===== src/rtl/beam_ctrl_pkg.sv =====
// Shared types and constants for the four-channel beam combiner control slice.
package beam_ctrl_pkg;

    typedef enum logic [1:0] {
        StIdle  = 2'd0,
        StRun   = 2'd1,
        StFlush = 2'd2
    } state_e;

    localparam int unsigned NUM_CH   = 4;
    localparam int unsigned NUM_W    = 2 * NUM_CH;
    localparam int unsigned WR_SEL_W = 3;

    // wr_sel = {ch[1:0], imag}
    localparam int unsigned SEL_IM_BIT = 0;
    localparam int unsigned SEL_CH_LSB = 1;
    localparam int unsigned SEL_CH_MSB = 2;

    localparam logic [WR_SEL_W-1:0] CH00_RE = 3'd0;
    localparam logic [WR_SEL_W-1:0] CH00_IM = 3'd1;
    localparam logic [WR_SEL_W-1:0] CH01_RE = 3'd2;
    localparam logic [WR_SEL_W-1:0] CH01_IM = 3'd3;
    localparam logic [WR_SEL_W-1:0] CH20_RE = 3'd4;
    localparam logic [WR_SEL_W-1:0] CH20_IM = 3'd5;
    localparam logic [WR_SEL_W-1:0] CH21_RE = 3'd6;
    localparam logic [WR_SEL_W-1:0] CH21_IM = 3'd7;

    function automatic logic [WR_SEL_W-1:0] weight_sel(input logic [1:0] ch, input logic imag);
        logic [WR_SEL_W-1:0] sel;
        sel = '0;
        sel[SEL_CH_MSB:SEL_CH_LSB] = ch;
        sel[SEL_IM_BIT] = imag;
        return sel;
    endfunction

endpackage


===== src/rtl/beam_weight_bank.sv =====
// Double-buffered complex beam weights: shadow write port, active set, deferred commit.
module beam_weight_bank
    import beam_ctrl_pkg::*;
#(
    parameter int unsigned WEIGHT_WIDTH = 8
) (
    input  logic                          clock,
    input  logic                          resetn,
    input  logic                          wr_en,
    input  logic [WR_SEL_W-1:0]           wr_sel,
    input  logic [WEIGHT_WIDTH-1:0]       wr_data,
    input  logic                          commit,
    input  logic                          boundary,
    input  logic                          idle,
    output logic [NUM_W*WEIGHT_WIDTH-1:0] w_active,
    output logic                          commit_pending
);

    logic [NUM_W-1:0][WEIGHT_WIDTH-1:0] shadow_q, shadow_d;
    logic [NUM_W-1:0][WEIGHT_WIDTH-1:0] active_q, active_d;
    logic                               pending_q, pending_d;
    logic                               swap;

    always_comb begin
        // Swap copies the pre-write shadow, so a same-cycle wr_en lands in shadow only.
        swap     = (boundary && pending_q) || (idle && (pending_q || commit));
        shadow_d = shadow_q;
        if (wr_en) begin
            shadow_d[wr_sel] = wr_data;
        end
        active_d = swap ? shadow_q : active_q;

        // A commit on a boundary arrives too late for that swap and waits for the next one.
        if (idle) begin
            pending_d = 1'b0;
        end else if (commit) begin
            pending_d = 1'b1;
        end else if (swap) begin
            pending_d = 1'b0;
        end else begin
            pending_d = pending_q;
        end
    end

    always_ff @(posedge clock) begin
        if (!resetn) begin
            shadow_q  <= '0;
            active_q  <= '0;
            pending_q <= 1'b0;
        end else begin
            shadow_q  <= shadow_d;
            active_q  <= active_d;
            pending_q <= pending_d;
        end
    end

    assign w_active       = active_q;
    assign commit_pending = pending_q;

endmodule


===== src/rtl/beam_combine_ctrl.sv =====
// Four-channel beam combiner sequencer: lockstep channel alignment, frame tracking,
// tlast-misalignment recovery and boundary-synchronous weight swap.
module beam_combine_ctrl
    import beam_ctrl_pkg::*;
#(
    parameter int unsigned WEIGHT_WIDTH = 8,
    parameter int unsigned FRAME_LEN    = 256
) (
    input  logic                           clock,
    input  logic                           resetn,
    input  logic                           enable,
    input  logic [NUM_CH-1:0]              s_tvalid,
    input  logic [NUM_CH-1:0]              s_tlast,
    output logic [NUM_CH-1:0]              s_tready,
    output logic                           fire,
    output logic                           m_tvalid,
    output logic                           m_tlast,
    input  logic                           m_tready,
    input  logic                           wr_en,
    input  logic [WR_SEL_W-1:0]            wr_sel,
    input  logic [WEIGHT_WIDTH-1:0]        wr_data,
    input  logic                           commit,
    output logic [NUM_CH*2*WEIGHT_WIDTH-1:0] w_active,
    output logic                           commit_pending,
    output logic [15:0]                    frame_cnt,
    output logic                           err_misalign,
    input  logic                           err_clear,
    output logic [1:0]                     state
);

    localparam logic [15:0] LAST_BEAT = 16'(FRAME_LEN - 1);

    state_e              state_q, state_d;
    logic [15:0]         beat_cnt_q, beat_cnt_d;
    logic [15:0]         frame_cnt_q, frame_cnt_d;
    logic [NUM_CH-1:0]   done_q, done_d, done_set;
    logic                m_tvalid_q, m_tvalid_d;
    logic                m_tlast_q, m_tlast_d;
    logic                err_q, err_d;
    logic                exp_last, boundary, misaligned, flush_done;

    // A fire ends the frame when the counter says so or when any channel claims it does.
    assign exp_last   = (beat_cnt_q == LAST_BEAT);
    assign boundary   = fire && (exp_last || (|s_tlast));
    assign misaligned = fire && (s_tlast != {NUM_CH{exp_last}});
    assign done_set   = done_q | (s_tvalid & s_tready & s_tlast);
    assign flush_done = &done_set;

    always_ff @(posedge clock) begin
        if (!resetn) begin
            state_q <= StIdle;
        end else begin
            state_q <= state_d;
        end
    end

    always_comb begin
        state_d = state_q;
        unique case (state_q)
            StIdle: begin
                if (enable) state_d = StRun;
            end
            StRun: begin
                if (boundary) begin
                    if (misaligned && !(&s_tlast)) state_d = StFlush;
                    else if (!enable)              state_d = StIdle;
                end
            end
            StFlush: begin
                if (flush_done) state_d = enable ? StRun : StIdle;
            end
            default: state_d = StIdle;
        endcase
    end

    // No s_tlast term here: ready never depends on tlast.
    always_comb begin
        fire     = 1'b0;
        s_tready = '0;
        unique case (state_q)
            StRun: begin
                fire     = (&s_tvalid) && (!m_tvalid_q || m_tready);
                s_tready = {NUM_CH{fire}};
            end
            StFlush: s_tready = ~done_q;
            default: ;
        endcase
    end

    always_comb begin
        beat_cnt_d  = beat_cnt_q;
        frame_cnt_d = frame_cnt_q;
        done_d      = done_q;
        m_tvalid_d  = m_tvalid_q;
        m_tlast_d   = m_tlast_q;

        if (state_q == StIdle) beat_cnt_d = '0;

        if (fire) begin
            if (boundary) begin
                beat_cnt_d  = '0;
                frame_cnt_d = frame_cnt_q + 16'd1;
            end else begin
                beat_cnt_d  = beat_cnt_q + 16'd1;
            end
        end

        if (state_q == StFlush) begin
            done_d = flush_done ? '0 : done_set;
        end else if (misaligned && !(&s_tlast)) begin
            done_d = s_tlast;
        end

        if (fire) begin
            m_tvalid_d = 1'b1;
            m_tlast_d  = boundary;
        end else if (m_tready) begin
            m_tvalid_d = 1'b0;
            m_tlast_d  = 1'b0;
        end

        if (misaligned)     err_d = 1'b1;
        else if (err_clear) err_d = 1'b0;
        else                err_d = err_q;
    end

    always_ff @(posedge clock) begin
        if (!resetn) begin
            beat_cnt_q  <= '0;
            frame_cnt_q <= '0;
            done_q      <= '0;
            m_tvalid_q  <= 1'b0;
            m_tlast_q   <= 1'b0;
            err_q       <= 1'b0;
        end else begin
            beat_cnt_q  <= beat_cnt_d;
            frame_cnt_q <= frame_cnt_d;
            done_q      <= done_d;
            m_tvalid_q  <= m_tvalid_d;
            m_tlast_q   <= m_tlast_d;
            err_q       <= err_d;
        end
    end

    beam_weight_bank #(
        .WEIGHT_WIDTH (WEIGHT_WIDTH)
    ) u_weight_bank (
        .clock          (clock),
        .resetn         (resetn),
        .wr_en          (wr_en),
        .wr_sel         (wr_sel),
        .wr_data        (wr_data),
        .commit         (commit),
        .boundary       (boundary),
        .idle           (state_q == StIdle),
        .w_active       (w_active),
        .commit_pending (commit_pending)
    );

    assign m_tvalid     = m_tvalid_q;
    assign m_tlast      = m_tlast_q;
    assign frame_cnt    = frame_cnt_q;
    assign err_misalign = err_q;
    assign state        = state_q;

endmodule


===== config.mk =====
export PLATFORM = asap7
export DESIGN_NAME = beam_combine_ctrl
export DESIGN_NICKNAME = d
export VERILOG_FILES = /design/src/rtl/beam_ctrl_pkg.sv /design/src/rtl/beam_weight_bank.sv /design/src/rtl/beam_combine_ctrl.sv
export SDC_FILE = /design/constraint.sdc
export NUM_CORES = 1
export LEC_CHECK = 0
export BUFFER_PORTS_ARGS = -buffer_cell BUFx2_ASAP7_75t_R
export CAP_MARGIN = 20
export CORE_UTILIZATION = 45
export CORNER = BC
export CTS_CLUSTER_SIZE = 8
export DETAILED_ROUTE_END_ITERATION = 10
export MAX_ROUTING_LAYER = M5
export PLACE_DENSITY = 0.66
export RECOVER_POWER = 50
export SYNTH_ARGS = -nofsm -noshare
export SYNTH_HDL_FRONTEND = slang
export SYNTH_HIERARCHICAL = 1
export SYNTH_MINIMUM_KEEP_SIZE = 0
export SYNTH_SLANG_ARGS = --single-unit

===== constraint.sdc =====
# times in ps, capacitances in fF
create_clock -name clock -period 710 [get_ports clock]
set_clock_uncertainty 15 [all_clocks]
set_input_delay 106.5 -clock clock [delete_from_list [all_inputs] [get_ports clock]]
set_output_delay 106.5 -clock clock [all_outputs]
set_load 2 [all_outputs]

==> key figures, run 1 <==
Floorplan
  • Io pins: roughly 120
  • Full die area: 339 sq um
  • Initial Util: 45.7%
  • Chip width: about 18 um
  • Die H: around 18 um
  • Rows: 60
  • Core Area: 265 sq um

Power
  • Clk network pwr share: 39.5%
  • Peak supply drop: 0.00294 V
  • Pwr Density: 6300 nW/um^2
  • Psw: 253 uW
  • Pint: 592 uW
  • P_leak: 75.2 nW
  • Flop pwr share: a little under half
  • Final Power: 845 uW
  • Comb pwr share: 13.7%
  • Switching part of the total power: 29.9%

Global route
  • Total GRT Usage: 11.1%
  • Top Usage Layer GRT: M2
  • M4 usage in global routing: ~2.7%
  • GR Util M2: 21.2%
  • M3 GRT Util: 16.2%
  • First-pass GRT wire length: 3850 um
  • Pin count of the biggest net entering global routing: 87
  • GR Overflow Total: 0
  • Vias in the first global route: 7,652

Detailed routing
  • DR pass1 iterations: 4
  • Antenna viol nets, final: 0
  • # DRC: 0
  • Final wirelength: 2430 um
  • WL per Instance: 2.22 um
  • DR iter-0 viols: 219
  • Via/cell ratio: 7.56
  • Routed vias: 8,281

Finish
  • # fillers: 1,370
  • Layout area overhead: 10.6%
  • Most common cell after layout, fill and taps aside: INVx1
  • Share of layout cells above drive strength 1: 37.6%
  • Most frequent cells in the layout: INVx1 (171), DFFHQNx1 (170), OA211x2 (136)
  • Nets: 988
  • Area of the multi-input gates: 57.4 sq um
  • Post-route cell area: about 130 sq um
  • Ant. Diodes: 0
  • Storage cell area: 49.6 sq um

Placed design
  • Gpl congestion: 0.586
  • Port bufs: 116
  • Area after DPL: 127 sq um
  • Detailed Place HPWL: 1570 um

Clock tree
  • Worst skew pair latency: 65 ps
  • Clock slew at reported path FFs: approximately 18 ps
  • # resized after CTS: 0
  • CTS Buf Count: 17
  • Clock sinks: 170
  • Htree depth: 4
  • Clock root buffer: BUFx4
  • Clock Tree Buf Depth: 2
  • CTS tree: done
  • Cts hold-fix bufs: 0
  • Post-CTS Setup Repair Bufs: 0

Timing
  • Final min period: 447 ps
  • Max-slew violation count: 0
  • Final setup vio count: 0
  • Highest clock rate: 2240 MHz
  • Final hold violation count: 0
  • Setup TNS: 0 ps
  • Final period utilization: 63.0%
  • RSZ-0062 raised after global routing: no
  • Slew Limit Headroom: 29.1%
  • Worst-Margin Slew: 227 ps

Logic synthesis
  • Yosys reg bits: 170
  • Post-Synthesis Cells: 897
  • Ys flop type: DFFHQNx1
  • Register area share after synthesis: 40.9%
  • Area share of the largest cell type after synthesis: between 40% and 50%
  • Distinct cells, synth: 35
  • Synth Area per Inst: 0.135 sq um
  • Area leader, netlist: DFFHQNx1
  • Ys Warns: 33
  • Synth area leaders: DFFHQNx1 (41%), OA211x2 (13%), AOI211x1 (9.5%)
  • Mapped Area: between 100 and 150 sq um
  • Post-synth ARST share: 0%
  • Synthesized net count: around 920

Hold path
  • Hold path depth: 1
  • Hold Path Class: register to register

Setup path
  • Critical Path RT: approximately 750 ps
  • Max FO, Critical Path: 64
  • Reg2reg path depth: 8
  • CP Launch Type: register
  • Critical path endpoint category: register
  • Critical path arrival: 488 ps
  • Crit Path Category: register to register

Job
  • Total of max-cap violations: 0

Run status
  • Outcome: finished clean
## critical path: stages, from the launching register on
cell and delay (ps):
DFFHQNx1 64, INVx5 11, OR5x1 66, INVx1 60
AND2x2 27, NOR2x1 66, OAI21x1 28, BUFx6f 39
AOI211x1 30
## cell usage after synthesis (14+ instances only)
cell      count
AO21x1       20
DFFHQNx1    170
BUFx2        50
AND3x1       16
BUFx3        20
OR4x1        46
INVx1       171
OA211x2     136
OR5x1        19
AOI211x1     66
OA21x2       16
NOR2x1       21
OR3x1        31
AND2x2       21
NAND2x1      14
## layout make-up
type	count	share of cell area, %
Timing Repair Buffer	122	6.73
Multi-Input combinational cell	475	42.9
Clock inverter	15	2.48
Inverter	176	5.83
Clock buffer	17	2.51
Sequential cell	170	37.0
Tap cell	120	2.61
## metal layers
| layer | vias up | routed length (um) |
|---|---|---|
| M1 | 3322 | - |
| M2 | 4496 | 1050 |
| M3 | 402 | 1150 |
| M4 | 61 | 186 |
| M5 | 0 | 46 |
| M6 | 0 | 0 |
| M7 | - | 0 |
## power groups by stage
stage | clock (mW) | combinational, mW | sequential, mW
after floorplan | 0 | 0.0954 | 0.405
after global placement | 0 | 0.116 | 0.408
after detailed placement | 0 | 0.116 | 0.407
after CTS | 0.337 | 0.116 | 0.396
after global routing | 0.348 | 0.122 | 0.396
final | 0.334 | 0.116 | 0.395
## through the flow
stage / cells / utilization, % / hold slack, ps / setup WS (ps)
after floorplan: 897 / - / 24.0 / 370
after global placement: 1063 / 48.1 / 24.6 / 247
after detailed placement: 1063 / 48.1 / 24.8 / 249
after CTS: 1095 / 50.6 / 21.6 / 300
after global routing: 1095 / 50.6 / 22.2 / 243
final: 1095 / 50.6 / 19.7 / 263
## registers in the layout (all words and copies together) (netlist names)
name and cells:
m_tlast 1, frame_cnt 16, state 2, u_weight_bank/w_active 64, beat_cnt_q 16, done_q 4
err_misalign 1, u_weight_bank/commit_pending 1, m_tvalid 1, u_weight_bank/shadow_q 64
## logic make-up after synthesis
group / Yosys count / synth area share (%)
AND/OR/NAND/NOR: 195 / 15.7
flip-flops: 170 / 40.9
buffers and inverters: 252 / 11.6
AO/OA/AOI/OAI: 275 / 31.1
XOR/XNOR: 5 / 0.662
## worst paths after layout
path | slack (ps) | from | endpoint
setup / recovery | 263 | state[1] | u_weight_bank/w_active[4]
hold / removal | 20 | u_weight_bank/shadow_q[12] | u_weight_bank/w_active[12]
setup reg to reg | 263 | state[1] | u_weight_bank/w_active[4]
hold reg to reg | 20 | u_weight_bank/shadow_q[12] | u_weight_bank/w_active[12]
Power figures use the tool's default switching activity.
==> run 2, diff against run 1 <==
Clock period 710 ps to 430 ps, I/O delays scaled along.
==> run 2 against run 1 <==
Effect of this change:
- critical endpoint is now u_weight_bank/w_active[51]
- sequential share of layout area is 0.15 points lower
- critical path depth unchanged
- highest routed layer unchanged
- global-route usage increased by 0.11 points
- flip-flop and latch count did not move
- maximum frequency is 17% higher
- clock-buffer cell count increased by 1
- sequential power is 65% higher
- non-clock buffer count increased by 3
==> key figures, run 2 (synthesized netlist as in run 1, its figures left out) <==
Power
  • Comb pwr share: 13.5% (-0.2 points)
  • Switching part of the total power: 29.3% (-0.62 points)
  • P_leak: 76.1 nW (+1.1%)
  • Peak supply drop: 0.00518 V (+77%)
  • Flop pwr share: 45.8% (-0.9 points)
  • Pwr Density: 10,600 nW/um^2 (+68%)
  • Pint: 1.01 mW (+70%)
  • Psw: 417 uW (+65%)
  • Final Power: 1.42 mW (+69%)
  • Clk network pwr share: 40.7% (+1.2 points)

Floorplan
  • Io pins: 117 (unchanged)
  • Full die area: 339 sq um (unchanged)
  • Chip width: 18.4 um (unchanged)
  • Initial Util: 45.7% (unchanged)
  • Core Area: 265 sq um (unchanged)
  • Rows: 60 (unchanged)
  • Die H: 18.4 um (unchanged)

Detailed routing
  • Final wirelength: 2430 um (+0.16%)
  • DR pass1 iterations: 4 (unchanged)
  • Via/cell ratio: 7.60 (+0.50%)
  • Antenna viol nets, final: 0 (unchanged)
  • # DRC: 0 (unchanged)
  • DR iter-0 viols: 282 (+29%)
  • WL per Instance: 2.22 um (-0.11%)
  • Routed vias: 8,345 (+0.77%)

Clock tree
  • CTS tree: done
  • Cts hold-fix bufs: 0 (unchanged)
  • Clock slew at reported path FFs: 16 ps (-2 ps)
  • Worst skew pair latency: 65 ps (about the same)
  • Htree depth: 4 (unchanged)
  • CTS Buf Count: 17 (unchanged)
  • # resized after CTS: 0 (unchanged)
  • Clock sinks: 170 (unchanged)
  • Post-CTS Setup Repair Bufs: 0 (unchanged)
  • Clock root buffer: BUFx4
  • Clock Tree Buf Depth: 2 (unchanged)

Setup path
  • Crit Path Category: register to register
  • Max FO, Critical Path: 64 (unchanged)
  • CP Launch Type: register
  • Critical path arrival: 416 ps (-72 ps)
  • Critical Path RT: 463 ps (-287 ps)
  • Critical path endpoint category: register

Timing
  • Final period utilization: 89.0% (+26 points)
  • RSZ-0062 raised after global routing: no
  • Highest clock rate: 2610 MHz (+17%)
  • Final setup vio count: 0 (unchanged)
  • Final hold violation count: 0 (unchanged)
  • Post-route worst setup slack: 47.4 ps (-215 ps)
  • Max-slew violation count: 0 (unchanged)
  • Worst-Margin Slew: 180 ps (-47.0 ps)
  • Slew Limit Headroom: 43.8% (+15 points)
  • Setup TNS: 0 ps (unchanged)
  • Final min period: 383 ps (-64.8 ps)

Global route
  • Vias in the first global route: 7,803 (+2.0%)
  • Pin count of the biggest net entering global routing: 93 (+6.9%)
  • First-pass GRT wire length: 3890 um (+0.99%)
  • GR Overflow Total: 0 (unchanged)
  • Total GRT Usage: 11.2% (+0.11 points)

Placed design
  • Gpl congestion: 0.582 (-0.68%)
  • Post-placement setup slack: 75.7 ps (-173 ps)
  • Port bufs: 116 (unchanged)
  • Area after DPL: 128 sq um (+0.30%)
  • Detailed Place HPWL: 1570 um (-0.44%)

Finish
  • Post-route cell area: 135 sq um (+0.41%)
  • # fillers: 1,372 (+0.15%)
  • Layout area overhead: 11.1%
  • Most frequent cells in the layout: INVx1 (170), DFFHQNx1 (170), OA211x2 (136)
  • Util after Layout: 50.8% (+0.21 points)
  • Nets: 991 (+0.30%)
  • Share of layout cells above drive strength 1: 37.9% (+0.29 points)
  • Ant. Diodes: 0 (unchanged)

Hold path
  • Hold Path Class: primary input to register

Run status
  • Outcome: finished clean

Job
  • Total of max-cap violations: 0 (unchanged)
run 2: stage by stage:
step	std cells	hold WS [ps]
after CTS	1098	2.42
after global placement	1066	24.6
after floorplan	897	24.0
after detailed placement	1066	24.9
final	1098	3.76
after global routing	1098	1.35
run 2: metal layers:
metal	global-route usage, %	vias up	wire length, um
M3	16.3	454	1150
M6	-	0	0
M7	-	-	0
M1	-	3328	-
M2	21.6	4507	1050
M5	1.65	0	41
M4	2.57	56	185
run 2: worst paths after layout:
check / startpoint / cells after the start / slack, ps / endpoint
worst min register to register: u_weight_bank/shadow_q[28] / 1 / 21 / u_weight_bank/w_active[28]
worst max-delay path: state[1] / 8 / 47 / u_weight_bank/w_active[51]
worst max register to register: state[1] / 8 / 47 / u_weight_bank/w_active[51]
worst min-delay path: resetn / 2 / 4 / frame_cnt[6]
run 2: final cells by class:
| class | instances | area, sq um | share of cell area (%) |
|---|---|---|---|
| timing repair buffer | 125 | 9.42 | 7.00 |
| multi-input combinational | 475 | 57.4 | 42.7 |
| clock buffer | 18 | 3.81 | 2.83 |
| inverter | 176 | 7.84 | 5.83 |
| sequential | 170 | 49.6 | 36.8 |
| tap | 120 | 3.50 | 2.60 |
| clock inverter | 14 | 3.02 | 2.24 |
run 2: worst max-delay path, cell delays in order (launching register included):
cell	delay, ps
DFFHQNx1	63
INVx5	11
OR5x1	69
INVx3	35
AND2x2	25
NOR2x1	13
BUFx3	42
OA211x2	47
AOI211x1	11
run 2: power by group through the flow:
stage	Combinational, mW	Sequential (mW)	Clock, mW
after floorplan	0.157	0.669	0
after global placement	0.191	0.673	0
after detailed placement	0.192	0.673	0
after CTS	0.192	0.653	0.585
after global routing	0.201	0.654	0.602
final	0.192	0.652	0.580
